### src/rtl/seg_display_scan_pkg.sv
// Shared constants for the six-digit HH:MM:SS scanner: digit indexing and
// active-high 7-segment patterns in {g,f,e,d,c,b,a} order.
package seg_display_scan_pkg;

    localparam int NUM_DIGITS = 6;

    typedef logic [2:0] digit_idx_t;

    localparam digit_idx_t LAST_DIGIT  = 3'd5;
    localparam digit_idx_t COLON_IDX_A = 3'd2;
    localparam digit_idx_t COLON_IDX_B = 3'd4;

    localparam logic [6:0] SEG_0     = 7'b0111111;
    localparam logic [6:0] SEG_1     = 7'b0000110;
    localparam logic [6:0] SEG_2     = 7'b1011011;
    localparam logic [6:0] SEG_3     = 7'b1001111;
    localparam logic [6:0] SEG_4     = 7'b1100110;
    localparam logic [6:0] SEG_5     = 7'b1101101;
    localparam logic [6:0] SEG_6     = 7'b1111101;
    localparam logic [6:0] SEG_7     = 7'b0000111;
    localparam logic [6:0] SEG_8     = 7'b1111111;
    localparam logic [6:0] SEG_9     = 7'b1101111;
    localparam logic [6:0] SEG_DASH  = 7'b1000000;
    localparam logic [6:0] SEG_BLANK = 7'b0000000;

    // Active-high one-hot anode vector for a digit index; out-of-range gives none.
    function automatic logic [NUM_DIGITS-1:0] digit_onehot(input digit_idx_t idx);
        logic [NUM_DIGITS-1:0] v;
        v = '0;
        case (idx)
            3'd0: v = 6'b000001;
            3'd1: v = 6'b000010;
            3'd2: v = 6'b000100;
            3'd3: v = 6'b001000;
            3'd4: v = 6'b010000;
            3'd5: v = 6'b100000;
            default: v = '0;
        endcase
        return v;
    endfunction

endpackage

### src/rtl/seg_display_scan_bcd_to_seg.sv
// Combinational BCD to active-high 7-segment decoder; codes 10-15 show a dash.
module bcd_to_seg
    import seg_display_scan_pkg::*;
(
    input  logic [3:0] i_bcd,
    output logic [6:0] o_seg
);

    always_comb begin
        o_seg = SEG_DASH;
        case (i_bcd)
            4'd0: o_seg = SEG_0;
            4'd1: o_seg = SEG_1;
            4'd2: o_seg = SEG_2;
            4'd3: o_seg = SEG_3;
            4'd4: o_seg = SEG_4;
            4'd5: o_seg = SEG_5;
            4'd6: o_seg = SEG_6;
            4'd7: o_seg = SEG_7;
            4'd8: o_seg = SEG_8;
            4'd9: o_seg = SEG_9;
            default: o_seg = SEG_DASH;
        endcase
    end

endmodule

### src/rtl/seg_display_scan.sv
// Six-digit multiplexed 7-segment scanner with per-frame snapshot, anode guard
// time and even-second colon. Define SEG_BLINK_EN to add per-digit blinking.
module seg_display_scan
    import seg_display_scan_pkg::*;
#(
    parameter int CLK_HZ      = 50_000_000,
    parameter int SCAN_HZ     = 1_000,
    parameter int GUARD_CYC   = 4,
    parameter bit SEG_ACT_LOW = 1'b1,
    parameter bit AN_ACT_LOW  = 1'b1
) (
    input  logic                  i_clk,
    input  logic                  i_reset,
    input  logic [3:0]            i_hour_tens,
    input  logic [3:0]            i_hour_ones,
    input  logic [3:0]            i_min_tens,
    input  logic [3:0]            i_min_ones,
    input  logic [3:0]            i_sec_tens,
    input  logic [3:0]            i_sec_ones,
`ifdef SEG_BLINK_EN
    input  logic [NUM_DIGITS-1:0] i_blink_mask,
`endif
    output logic [6:0]            o_seg,
    output logic                  o_dp,
    output logic [NUM_DIGITS-1:0] o_an
);

    localparam int DIV   = CLK_HZ / SCAN_HZ;
    localparam int CNT_W = (DIV > 1) ? $clog2(DIV) : 1;

    localparam logic [CNT_W-1:0]      CNT_LAST  = CNT_W'(DIV - 1);
    localparam logic [CNT_W-1:0]      GUARD_VAL = CNT_W'(GUARD_CYC);
    localparam logic [6:0]            SEG_INV   = {7{SEG_ACT_LOW}};
    localparam logic [NUM_DIGITS-1:0] AN_INV    = {NUM_DIGITS{AN_ACT_LOW}};

    logic [CNT_W-1:0]           r_cnt;
    digit_idx_t                 r_idx;
    logic [NUM_DIGITS-1:0][3:0] r_snap;
    logic                       r_load_pend;
    logic [6:0]                 r_seg;
    logic                       r_dp;
    logic [NUM_DIGITS-1:0]      r_an;

    logic                  w_tick;
    logic                  w_guard;
    logic                  w_blank;
    logic [3:0]            w_digit;
    logic [6:0]            w_pattern;
    logic [6:0]            w_seg_act;
    logic                  w_dp_act;
    logic [NUM_DIGITS-1:0] w_an_act;

    assign w_tick  = (r_cnt == CNT_LAST);
    assign w_guard = (r_cnt < GUARD_VAL);

    always_ff @(posedge i_clk) begin
        if (i_reset) begin
            r_cnt <= '0;
            r_idx <= '0;
        end else if (w_tick) begin
            r_cnt <= '0;
            r_idx <= (r_idx == LAST_DIGIT) ? digit_idx_t'(0) : r_idx + 3'd1;
        end else begin
            r_cnt <= r_cnt + 1'b1;
        end
    end

    // The snapshot is only refreshed at frame boundaries so a carry rippling
    // through the counters upstream can never tear a displayed frame.
    always_ff @(posedge i_clk) begin
        if (i_reset) begin
            r_snap      <= '0;
            r_load_pend <= 1'b1;
        end else if (r_load_pend || (w_tick && r_idx == LAST_DIGIT)) begin
            r_snap      <= {i_hour_tens, i_hour_ones, i_min_tens,
                            i_min_ones, i_sec_tens, i_sec_ones};
            r_load_pend <= 1'b0;
        end
    end

`ifdef SEG_BLINK_EN
    localparam int HALF = CLK_HZ / 2;
    localparam int PH_W = (HALF > 1) ? $clog2(HALF) : 1;
    localparam logic [PH_W-1:0] PH_RELOAD = PH_W'(HALF - 1);

    logic [PH_W-1:0] r_phase_cnt;
    logic            r_phase;

    always_ff @(posedge i_clk) begin
        if (i_reset) begin
            r_phase_cnt <= PH_RELOAD;
            r_phase     <= 1'b0;
        end else if (r_phase_cnt == '0) begin
            r_phase_cnt <= PH_RELOAD;
            r_phase     <= ~r_phase;
        end else begin
            r_phase_cnt <= r_phase_cnt - 1'b1;
        end
    end

    always_comb begin
        w_blank = 1'b0;
        if (r_phase) begin
            case (r_idx)
                3'd0: w_blank = i_blink_mask[0];
                3'd1: w_blank = i_blink_mask[1];
                3'd2: w_blank = i_blink_mask[2];
                3'd3: w_blank = i_blink_mask[3];
                3'd4: w_blank = i_blink_mask[4];
                3'd5: w_blank = i_blink_mask[5];
                default: w_blank = 1'b0;
            endcase
        end
    end
`else
    assign w_blank = 1'b0;
`endif

    always_comb begin
        w_digit = 4'd0;
        case (r_idx)
            3'd0: w_digit = r_snap[0];
            3'd1: w_digit = r_snap[1];
            3'd2: w_digit = r_snap[2];
            3'd3: w_digit = r_snap[3];
            3'd4: w_digit = r_snap[4];
            3'd5: w_digit = r_snap[5];
            default: w_digit = 4'd0;
        endcase
    end

    bcd_to_seg u_bcd_to_seg (
        .i_bcd (w_digit),
        .o_seg (w_pattern)
    );

    // Segments are blanked along with the anodes during guard so nothing of
    // the previous digit's pattern can ghost onto the next anode.
    always_comb begin
        w_an_act  = '0;
        w_seg_act = SEG_BLANK;
        w_dp_act  = 1'b0;
        if (!w_guard) begin
            w_an_act = digit_onehot(r_idx);
            if (!w_blank) begin
                w_seg_act = w_pattern;
                w_dp_act  = ((r_idx == COLON_IDX_A) || (r_idx == COLON_IDX_B))
                            && !r_snap[0][0];
            end
        end
    end

    always_ff @(posedge i_clk) begin
        if (i_reset) begin
            r_seg <= SEG_INV;
            r_dp  <= SEG_ACT_LOW;
            r_an  <= AN_INV;
        end else begin
            r_seg <= w_seg_act ^ SEG_INV;
            r_dp  <= w_dp_act ^ SEG_ACT_LOW;
            r_an  <= w_an_act ^ AN_INV;
        end
    end

    assign o_seg = r_seg;
    assign o_dp  = r_dp;
    assign o_an  = r_an;

endmodule
### config.mk
export PLATFORM = ihp-sg13g2
export DESIGN_NAME = seg_display_scan
export DESIGN_NICKNAME = d
export VERILOG_FILES = /design/src/rtl/seg_display_scan_pkg.sv /design/src/rtl/seg_display_scan_bcd_to_seg.sv /design/src/rtl/seg_display_scan.sv
export SDC_FILE = /design/constraint.sdc
export NUM_CORES = 1
export LEC_CHECK = 0
export BUFFER_PORTS_ARGS = -buffer_cell sg13g2_buf_4
export CORE_UTILIZATION = 43
export CTS_BUF_LIST = sg13g2_buf_16
export CTS_CLUSTER_SIZE = 5
export DETAILED_ROUTE_END_ITERATION = 7
export PLACE_DENSITY = 0.7
export RECOVER_POWER = 50
export SLEW_MARGIN = 5
export SYNTH_ARGS = -nofsm -noshare
export SYNTH_HDL_FRONTEND = slang
export SYNTH_HIERARCHICAL = 1
export SYNTH_SLANG_ARGS = --single-unit
### constraint.sdc
create_clock -name i_clk -period 1.3 [get_ports i_clk]
set_input_delay 0.325 -clock i_clk [delete_from_list [all_inputs] [get_ports i_clk]]
set_output_delay 0.325 -clock i_clk [all_outputs]
set_load 0.01 [all_outputs]
==> flow_metrics.py, run 1 <==
metrics = {
    "floorplan": {
        "die_w_um": 147,
        "io_pins": 40,
        "start_util_pct": 43.9,
        "fp.coreArea_mm2": 0.0122,
        "rows": 29,
        "die_area_mm2": 0.0215,
        "dieHeight_um": 147,
        "taps": 0,
    },
    "setup_path": {
        "max_stage_delay_ps": 220,
        "cp_cell_sequence": "mux2_1 -> nand2_1 -> mux2_1 -> o21ai_1 -> buf_2 -> buf_8 -> o21ai_1 -> o21ai_1 -> a21oi_1 -> nand2_1",
        "end_kind": "flop",
        "criticalPathCategory": "reg2reg",
        "cp_data_arrival_time_ps": 1320,
        "required_ps": 1390,
        "crit_fanout": 7,
        "worst_path_most_repeated_cell": "o21ai_1",
        "start_kind": "flop",
        "crit_slowest_cell": "dfrbpq_2",
    },
    "sta": {
        "fin_crit_ps": 1230,
        "fmax_mhz": 814,
        "setup_ws_ps": 71.8,
        "setup-violations-final": 0,
        "relSlewSlack_pct": 90.5,
        "slew_viol_final": 0,
        "finalCritPeriodShare_pct": 94.5,
        "drv_fanout": 1,
        "worst_slew_pin_slew_ps": 238,
        "finClkSkew_ps": 8.00,
        "final-hold-violation-count": 0,
    },
    "power": {
        "power_frac_clock_pct": 48.6,
        "seqPwrFrac_pct": 46.4,
        "power_frac_comb_pct": 5.0,
        "swShare_pct": 15.2,
        "power_mw": 5.28,
        "irDropWorstVdd_mv": 6.20,
        "p_per_area_mw_per_mm2": 713,
        "internal-power_mw": 4.48,
        "p_switching_mw": 0.803,
        "p_leak_nw": 353,
    },
    "finish": {
        "nets": 464,
        "seqCellArea_mm2": 0.00285,
        "multi_input_area_mm2": 0.00231,
        "instances_no_fill": 442,
        "synthToLayoutAreaGrowth_pct": 38.2,
        "antennaDiodeCount": 0,
        "drive_gt1_share_pct": 13.8,
        "nFillCells": 623,
    },
    "clocking": {
        "clockBufferDepth": 2,
        "htree_levels": 4,
        "cts-root-buf": "buf_16",
        "numCtsBuffers": 17,
        "clkTransAtPathRegs_ps": 20,
        "cts_tree": "built",
        "cts_sinks": 58,
        "clk_latency_ps": 210,
    },
    "placed_design": {
        "place_congestion": 0.485,
        "dp_cells": 415,
        "post-dp-hpwl_um": 6630,
        "portBuffers": 39,
        "dp_worst_setup_slack_ps": -27.6,
    },
    "synthesis": {
        "yosysUniqueCellTypes": 32,
        "synthCells": 290,
        "syn_area_mm2": 0.00536,
        "synth-main-ff-cell": "dfrbpq_1",
        "syn_area_per_cell_um2": 18.5,
        "synth_seq_area_share_pct": 53.0,
        "yosysWarnings": 4,
        "ys_ff_latch": 58,
    },
    "route": {
        "first_pass_iters": 4,
        "route.detailed.wl_per_inst_um": 19.7,
        "viasPerCell": 5.14,
        "drc": 0,
        "vias": 2270,
        "drtIter0Drc": 179,
        "routed_wl_um": 8700,
        "antenna_left": 0,
    },
    "global_route": {
        "grt_max_degree": 17,
        "antenna_found_initial": 0,
        "grt.total_usage_pct": 6.05,
        "grt_pass1_wl_um": 14300,
        "overflow": 0,
        "grt_pass1_vias": 2392,
    },
    "flow_run": {
        "cap_violations": 0,
    },
    "outcome": {
        "outcome": "finished with violations",
        "violations": "max-fanout violations",
    },
    "worst_hold_path": {
        "hp-class": "reg2reg",
    },
}
per-layer routing:
metal / track usage [%] / vias up / wire length, µm
Metal1: - / 1273 / -
Metal2: 15.9 / 952 / 4720
Metal3: 9.10 / 45 / 3730
Metal4: 0.0429 / 0 / 249
Metal5: 0 / - / 0
repair_timing:
action | in CTS | in global routing
hold buffers | 0 | 0
cloned | 0 | 0
hold endpoints to repair | 0 | 0
resized for setup | 1 | 15
pin swaps | 0 | 6
setup buffers | 0 | 4
setup endpoints to repair | 3 | 19
power by group through the flow:
stage | Clock [mW] | Sequential [mW] | Combinational (mW)
after global routing | 2.69 | 2.46 | 0.289
after detailed placement | 0 | 2.47 | 0.256
final | 2.57 | 2.45 | 0.263
after global placement | 0 | 2.47 | 0.252
after CTS | 2.60 | 2.45 | 0.258
after floorplan | 0 | 2.46 | 0.169
cells in the mapped netlist (all sizes together) (2+ instances only):
| library cell | number | share of area [%] |
|---|---|---|
| a21o | 4 | 0.95 |
| a21oi | 9 | 1.6 |
| a22oi | 5 | 1.0 |
| and2 | 4 | 0.68 |
| buf | 16 | 3.0 |
| dfrbpq | 58 | 53 |
| inv | 8 | 0.81 |
| mux2 | 30 | 10 |
| mux4 | 2 | 1.4 |
| nand2 | 13 | 1.8 |
| nand2b | 6 | 1.0 |
| nand3 | 13 | 2.2 |
| nand4 | 5 | 1.0 |
| nor2 | 25 | 3.4 |
| nor2b | 52 | 8.8 |
| nor3 | 4 | 0.68 |
| nor4 | 5 | 1.2 |
| o21ai | 8 | 1.4 |
| or3 | 2 | 0.47 |
| or4 | 2 | 0.54 |
| xnor2 | 8 | 2.2 |
| xor2 | 6 | 1.6 |
area by class of cell:
type,count,share of cell area [%]
multi-input combinational,207,31.2
tie,58,5.68
inverter,8,0.612
sequential,58,38.4
clock inverter,6,0.441
clock buffer,17,10.4
timing repair buffer,88,13.2
worst max-delay path, delay by kind of cell (launching register included):
kind | cells | cell delay, ps
buffers and inverters | 2 | 200
multiplexers | 2 | 290
AND/OR/NAND/NOR | 2 | 100
flip-flops | 1 | 220
AO/OA/AOI/OAI | 4 | 320
state kept, by name, indices dropped and copies added (netlist names):
register	flops
r_load_pend	1
o_seg	7
r_idx	3
o_an	6
o_dp	1
r_cnt	16
r_snap	24
cells by family (layout without fill, tap and decap cells):
kind of cell           count (synthesis)  in the layout  share of synthesized area, %
AND/OR/NAND/NOR                      134            134                          22.5
flip-flops                            58             58                          53.0
XOR/XNOR                              14             14                          3.79
buffers and inverters                 24            119                          3.79
other                                  1             58                         0.135
AO/OA/AOI/OAI                         27             27                          5.21
multiplexers                          32             32                          11.6
worst paths after layout:
kind	slack (ps)	end	cells past startpoint	start
min	310	r_cnt[15]	2	r_cnt[15]
max	70	o_seg[0]	10	r_idx[2]
max reg2reg	70	o_seg[0]	10	r_idx[2]
min reg2reg	310	r_cnt[15]	2	r_cnt[15]
layout by cell type, fill, tap and decap left out, types with 2 or more instances in the layout:
| cell | instances |
|---|---|
| a21o_1 | 4 |
| a21oi_1 | 9 |
| a22oi_1 | 5 |
| and2_1 | 4 |
| buf_1 | 39 |
| buf_16 | 17 |
| buf_2 | 8 |
| buf_4 | 26 |
| buf_8 | 3 |
| dfrbpq_1 | 55 |
| dfrbpq_2 | 3 |
| dlygate4sd2_1 | 12 |
| inv_1 | 13 |
| mux2_1 | 30 |
| mux4_1 | 2 |
| nand2_1 | 13 |
| nand2b_1 | 6 |
| nand3_1 | 13 |
| nand4_1 | 5 |
| nor2_1 | 25 |
| nor2b_1 | 52 |
| nor3_1 | 4 |
| nor4_1 | 3 |
| nor4_2 | 2 |
| o21ai_1 | 8 |
| or3_1 | 2 |
| or4_1 | 2 |
| tiehi | 58 |
| xnor2_1 | 8 |
| xor2_1 | 6 |
through the flow:
stage          hold slack [ps]  cell area [µm²]  TNS (ps)  utilization [%]
3_3_place_gp               316             6530         0             53.5
2_1_floorplan              286             5780         0                -
5_1_grt                    337             7410     -17.2             60.7
3_5_place_dp               309             6530     -49.6             53.5
6_report                   314             7410         0             60.7
4_1_cts                    317             7340         0             60.1
Power figures use the tool's default switching activity.
==> run 2, diff against run 1 <==
--- a/config.mk
+++ b/config.mk
@@ -5,12 +5,13 @@
 export SDC_FILE = /design/constraint.sdc
 export NUM_CORES = 1
 export LEC_CHECK = 0
+export ABC_AREA = 1
 export BUFFER_PORTS_ARGS = -buffer_cell sg13g2_buf_4
 export CORE_UTILIZATION = 43
 export CTS_BUF_LIST = sg13g2_buf_16
 export CTS_CLUSTER_SIZE = 5
 export DETAILED_ROUTE_END_ITERATION = 7
-export PLACE_DENSITY = 0.7
+export PLACE_DENSITY = 0.71
 export RECOVER_POWER = 50
 export SLEW_MARGIN = 5
 export SYNTH_ARGS = -nofsm -noshare
==> run 2 against run 1 <==
Effect of this change:
- the run ends with max-fanout violations, negative setup slack unresolved
- cell count up 11%
- non-clock buffer count rose by 36
- hold slack worse by 73 ps
- critical path depth fell by 1
- global-route usage rose by 0.73 points
- clock power hardly changed
- combinational power is 3% higher
- largest cell class unchanged
==> flow_metrics.py, run 2 <==
metrics = {
    "sta": {
        "fmax_mhz": 713,
        "fin_crit_ps": 1400,
        "whs_ps": 240,
        "setup-violations-final": 9,
        "rsz0062_at_grt": "true",
        "relSlewSlack_pct": 92.0,
        "slew_viol_final": 0,
        "final-hold-violation-count": 0,
        "finClkSkew_ps": 6.48,
        "setup_ws_ps": -103,
        "finalCritPeriodShare_pct": 108,
        "drv_fanout": 1,
        "worst_slew_pin_slew_ps": 200,
    },
    "setup_path": {
        "cp_data_arrival_time_ps": 1490,
        "start_kind": "flop",
        "path_buf_inv": 0,
        "criticalPathCategory": "reg2reg",
        "max_stage_delay_ps": 210,
        "end_kind": "flop",
        "crit_family": "simple AND/OR/NAND/NOR gates",
        "required_ps": 1390,
        "cp_cell_sequence": "nand2_2 -> nor3_2 -> nand4_1 -> nor3_2 -> nand3_1 -> nor3_2 -> nand2_2 -> nand2b_2 -> nor2b_2",
        "worst_path_most_repeated_cell": "nor3_2",
        "crit_fanout": 4,
        "r2r_slack_ps": -100,
        "crit_slowest_cell": "nor3_2",
    },
    "synthesis": {
        "synth-compound-area-share_pct": 13.8,
        "synth_comb_area_leader": "simple AND/OR/NAND/NOR gates",
        "synth_seq_area_share_pct": 59.1,
        "yosysMostFrequentCell": "dfrbpq_1",
        "yosys.area_share.simple_pct": 19.2,
        "synth-xor-area-share_pct": 0.302,
        "synth-main-ff-cell": "dfrbpq_1",
        "yosysWarnings": 4,
        "yosysUniqueCellTypes": 24,
        "syn_area_per_cell_um2": 16.1,
        "synthCells": 298,
        "synth_area_leaders": "dfrbpq_1 (59%), a21oi_1 (6.0%), o21ai_1 (5.3%), inv_1 (5.2%), nand2_1 (5.1%)",
        "syn_area_mm2": 0.00481,
        "ys_top_cells_by_count": "dfrbpq_1 (58), inv_1 (46), nand2_1 (34), a21oi_1 (32)",
        "synth_top_area_share_pct": 59.1,
        "ys_ff_latch": 58,
        "synth_top_cell_by_area": "dfrbpq_1",
        "synth.area.mux_share_pct": 0,
    },
    "global_route": {
        "grt_pass1_wl_um": 14800,
        "grt.total_usage_pct": 6.78,
        "antenna_found_initial": 0,
        "grt_max_degree": 17,
        "overflow": 0,
        "grt_pass1_vias": 2511,
    },
    "clocking": {
        "cts-root-buf": "buf_16",
        "cts_tree": "built",
        "hold_buffers": 0,
        "htree_levels": 4,
        "cts_sinks": 58,
        "clk_latency_ps": 210,
        "numCtsBuffers": 17,
        "clockBufferDepth": 2,
        "clkTransAtPathRegs_ps": 20,
    },
    "finish": {
        "synthToLayoutAreaGrowth_pct": 58.3,
        "final_cell_mix": "buf_1 (59), tiehi (58), dfrbpq_1 (52)",
        "antennaDiodeCount": 0,
        "regMostFlops": "r_snap",
        "utilization_pct": 71.0,
        "largest_register_ffs": 24,
        "stdcell_area_mm2": 0.00762,
        "nets": 513,
        "drive_gt1_share_pct": 27.1,
        "final_common_cell": "buf_1",
    },
    "route": {
        "wl_metal2_um": 5460,
        "route.metal4.wl_um": 452,
        "drtIter0Drc": 147,
        "first_pass_iters": 4,
        "route.detailed.wl_per_inst_um": 20.3,
        "viasPerCell": 5.23,
        "metal3WireLength_um": 4000,
        "routed_wl_um": 9950,
        "vias": 2568,
        "antenna_left": 0,
        "drc": 0,
    },
    "floorplan": {
        "die_area_mm2": 0.0198,
        "rows": 27,
        "fp.coreArea_mm2": 0.0107,
        "taps": 0,
        "die_w_um": 141,
        "dieHeight_um": 141,
        "io_pins": 40,
        "start_util_pct": 44.9,
    },
    "power": {
        "power_mw": 5.28,
        "p_per_area_mw_per_mm2": 694,
        "p_leak_nw": 265,
        "irDropWorstVdd_mv": 28.0,
    },
    "placed_design": {
        "post-dp-hpwl_um": 6720,
        "dpl_cell_area_mm2": 0.00612,
        "portBuffers": 39,
        "dp_worst_setup_slack_ps": -129,
        "place_congestion": 0.488,
    },
    "outcome": {
        "outcome": "finished with violations",
        "violations": "max-fanout violations, negative setup slack",
    },
    "flow_run": {
        "cap_violations": 0,
    },
    "worst_hold_path": {
        "hp-class": "in2reg",
    },
}
[run 2: cell families (layout without fill, tap and decap cells)]
| kind of cell | Yosys count | count (layout) |
|---|---|---|
| DFF | 58 | 58 |
| and+or+nand+nor | 108 | 108 |
| other | 1 | 58 |
| AOI/OAI and AO/OA | 71 | 71 |
| xor gates and xnor gates | 1 | 1 |
| buffers and inverters | 59 | 195 |
[run 2: per-stage QoR]
| step | instances | setup TNS (ps) |
|---|---|---|
| 2_1_floorplan | 355 | 0 |
| 3_3_place_gp | 428 | -722 |
| 3_5_place_dp | 428 | -2080 |
| 4_1_cts | 468 | -18.0 |
| 5_1_grt | 491 | -4040 |
| 6_report | 491 | -262 |
[run 2: routing by layer]
metal   vias up  track usage (%)  share of wire, %
Metal1     1354                -                 -
Metal2     1129             17.2                55
Metal5        -                0              0.45
Metal3       83             10.7                40
Metal4        2                0               4.5
[run 2: final cells by class]
class | instances | area, µm²
clock buffer | 17 | 771
inverter | 48 | 287
fill | 465 | 3110
sequential | 58 | 2850
tie | 58 | 421
clock inverter | 6 | 32.7
timing repair buffer | 124 | 1510
multi-input combinational | 180 | 1740
[run 2: timing repair]
action | 4_1_cts | 5_1_grt
setup buffers | 17 | 26
setup endpoints to repair | 36 | 47
gates resized for setup | 20 | 43
pin swaps | 7 | 20
[run 2: power by group]
| group | switching, mW | internal [mW] |
|---|---|---|
| sequential | 0.0270 | 2.43 |
| combinational | 0.132 | 0.140 |
| clock | 0.659 | 1.89 |
[run 2: final timing paths]
check | startpoint | endpoint | cells after the start
setup / recovery | r_cnt[1] | r_cnt[15] | 9
hold / removal | i_reset | r_load_pend | 1
setup reg to reg | r_cnt[1] | r_cnt[15] | 9
hold reg to reg | r_cnt[1] | r_cnt[1] | 2
==> run 3, diff against run 2 <==
--- a/config.mk
+++ b/config.mk
@@ -13,6 +13,7 @@
 export DETAILED_ROUTE_END_ITERATION = 7
 export PLACE_DENSITY = 0.71
 export RECOVER_POWER = 50
+export SKIP_CTS_REPAIR_TIMING = 1
 export SLEW_MARGIN = 5
 export SYNTH_ARGS = -nofsm -noshare
 export SYNTH_HDL_FRONTEND = slang
==> constraint.sdc (replaced) <==
create_clock -name i_clk -period 1.3 [get_ports i_clk]
set_input_delay 0.13 -clock i_clk [delete_from_list [all_inputs] [get_ports i_clk]]
set_output_delay 0.13 -clock i_clk [all_outputs]
set_load 0.01 [all_outputs]
==> run 3 against run 2 <==
Effect of this change:
- the flow finishes with violations (max-fanout violations)
- flip-flop and latch count unchanged
- via count shrank 12%
- clock skew is essentially flat
- first-iteration DRC count decreased by 62%
- sequential share of layout area rose by 2.4 points
- cell count down 6.3%
- critical path type unchanged
- largest cell class unchanged
==> flow_metrics.py, run 3 (synthesis results as in run 2) <==
metrics = {
    "outcome": {
        "outcome": "finished with violations",
        "violations": "max-fanout violations",
    },
    "setup_path": {
        "criticalPathCategory": "reg2reg",
        "start_kind": "flop",
        "crit_fanout": 8,
        "required_ps": 1380,
        "end_kind": "flop",
        "cp_data_arrival_time_ps": 1370,
    },
    "floorplan": {
        "rows": 27,
        "die_area_mm2": 0.0198,
        "io_pins": 40,
        "start_util_pct": 44.9,
        "fp.coreArea_mm2": 0.0107,
        "die_w_um": 141,
        "dieHeight_um": 141,
        "taps": 0,
    },
    "worst_hold_path": {
        "hp-class": "in2reg",
    },
    "finish": {
        "nFillCells": 538,
        "nets": 482,
        "drive_gt1_share_pct": 24.1,
        "final_common_cell": "tiehi",
        "final_cell_mix": "tiehi (58), dfrbpq_1 (53), inv_1 (46)",
        "multi_input_area_mm2": 0.00169,
        "utilization_pct": 66.6,
        "largest_register_ffs": 24,
        "stdcell_area_mm2": 0.00715,
        "seqCellArea_mm2": 0.00285,
        "regMostFlops": "r_snap",
        "antennaDiodeCount": 0,
        "synthToLayoutAreaGrowth_pct": 48.6,
    },
    "global_route": {
        "grt_max_degree": 17,
        "grt_pass1_vias": 2451,
        "antenna_found_initial": 0,
        "overflow": 0,
        "grt_pass1_wl_um": 13700,
        "grt.total_usage_pct": 6.27,
    },
    "route": {
        "vias": 2272,
        "first_pass_iters": 4,
        "routed_wl_um": 8680,
        "drtIter0Drc": 56,
        "route.detailed.wl_per_inst_um": 18.9,
        "drc": 0,
        "antenna_left": 0,
        "metal3WireLength_um": 3750,
        "route.metal4.wl_um": 210,
        "viasPerCell": 4.94,
        "wl_metal2_um": 4720,
    },
    "placed_design": {
        "dpl_cell_area_mm2": 0.00605,
        "dp_worst_setup_slack_ps": -50.3,
        "place_congestion": 0.494,
        "portBuffers": 39,
        "post-dp-hpwl_um": 6540,
    },
    "clocking": {
        "cts_tree": "built",
        "clockBufferDepth": 2,
        "cts-root-buf": "buf_16",
        "cts_sinks": 58,
        "clk_latency_ps": 210,
        "htree_levels": 4,
        "clkTransAtPathRegs_ps": 20,
        "numCtsBuffers": 17,
    },
    "sta": {
        "rsz0062_at_grt": "true",
        "worst_slew_pin_slew_ps": 310,
        "slew_viol_final": 0,
        "drv_fanout": 1,
        "setup-violations-final": 0,
        "final-hold-violation-count": 0,
        "fin_crit_ps": 1290,
        "finalCritPeriodShare_pct": 99.0,
        "finClkSkew_ps": 6.13,
        "relSlewSlack_pct": 87.7,
        "setup_ws_ps": 12.9,
        "fmax_mhz": 777,
    },
    "power": {
        "p_leak_nw": 277,
        "p_per_area_mw_per_mm2": 733,
        "irDropWorstVdd_mv": 6.76,
    },
    "flow_run": {
        "cap_violations": 0,
    },
}
run 3: cell count changes in the layout (fill, tap and decap cells not counted), moves of 3 or more:
cell / change
a21oi_2: -3
nor2_2: -3
a21oi_1: +3
nor2_1: +3
nor3_2: -3
buf_2: -4
buf_16: -4
buf_1: -21
nor3_1: +3
inv_2: -4
run 3: through the flow:
| step | TNS, ps | total power, mW | cells | hold slack, ps |
|---|---|---|---|---|
| 6_report | 0 | 5.24 | 460 | 37.7 |
| 5_1_grt | -1080 | 5.38 | 460 | 28.4 |
| 4_1_cts | -541 | 5.25 | 445 | 31.1 |
| 3_5_place_dp | -291 | 2.68 | 422 | 250 |
| 3_3_place_gp | 0 | 2.67 | 422 | 251 |
| 2_1_floorplan | 0 | 2.58 | 355 | 183 |
run 3: layer usage:
metal	vias to the layer above	global-route usage, %	part of all wire (%)
Metal1	1285	-	-
Metal2	956	15.2	54
Metal3	31	10.2	43
Metal4	0	0.188	2.4
Metal5	-	0	0
run 3: final cells by class:
type | instances | share of cell area, %
flip-flops and latches | 58 | 39.9
multi-input cells | 180 | 23.6
repair buffers | 93 | 15.3
clock buffers | 17 | 10.8
tie cells | 58 | 5.89
inverters | 48 | 4.06
clock inverters | 6 | 0.457
run 3: worst paths after layout:
check                                   end       from  slack, ps  depth (start not counted)
worst min-delay path            r_load_pend    i_reset         40                          1
worst max register to register   r_snap[22]  r_cnt[11]         10                         10
worst max-delay path             r_snap[22]  r_cnt[11]         10                         10
worst min register to register     r_cnt[0]   r_cnt[0]        260                          1
run 3: power by group:
part	switching, mW	internal, mW
logic	0.119	0.116
registers	0.0260	2.43
clock network	0.654	1.89
run 3: worst max-delay path: stages, from the launching register on:
cell and delay (ps):
dfrbpq_1 170, nor2_1 60, nand3_1 120, nor3_2 140, inv_2 50, nor3_2 90
a21o_2 160, buf_8 90, buf_2 100, o21ai_1 90, a21oi_1 80
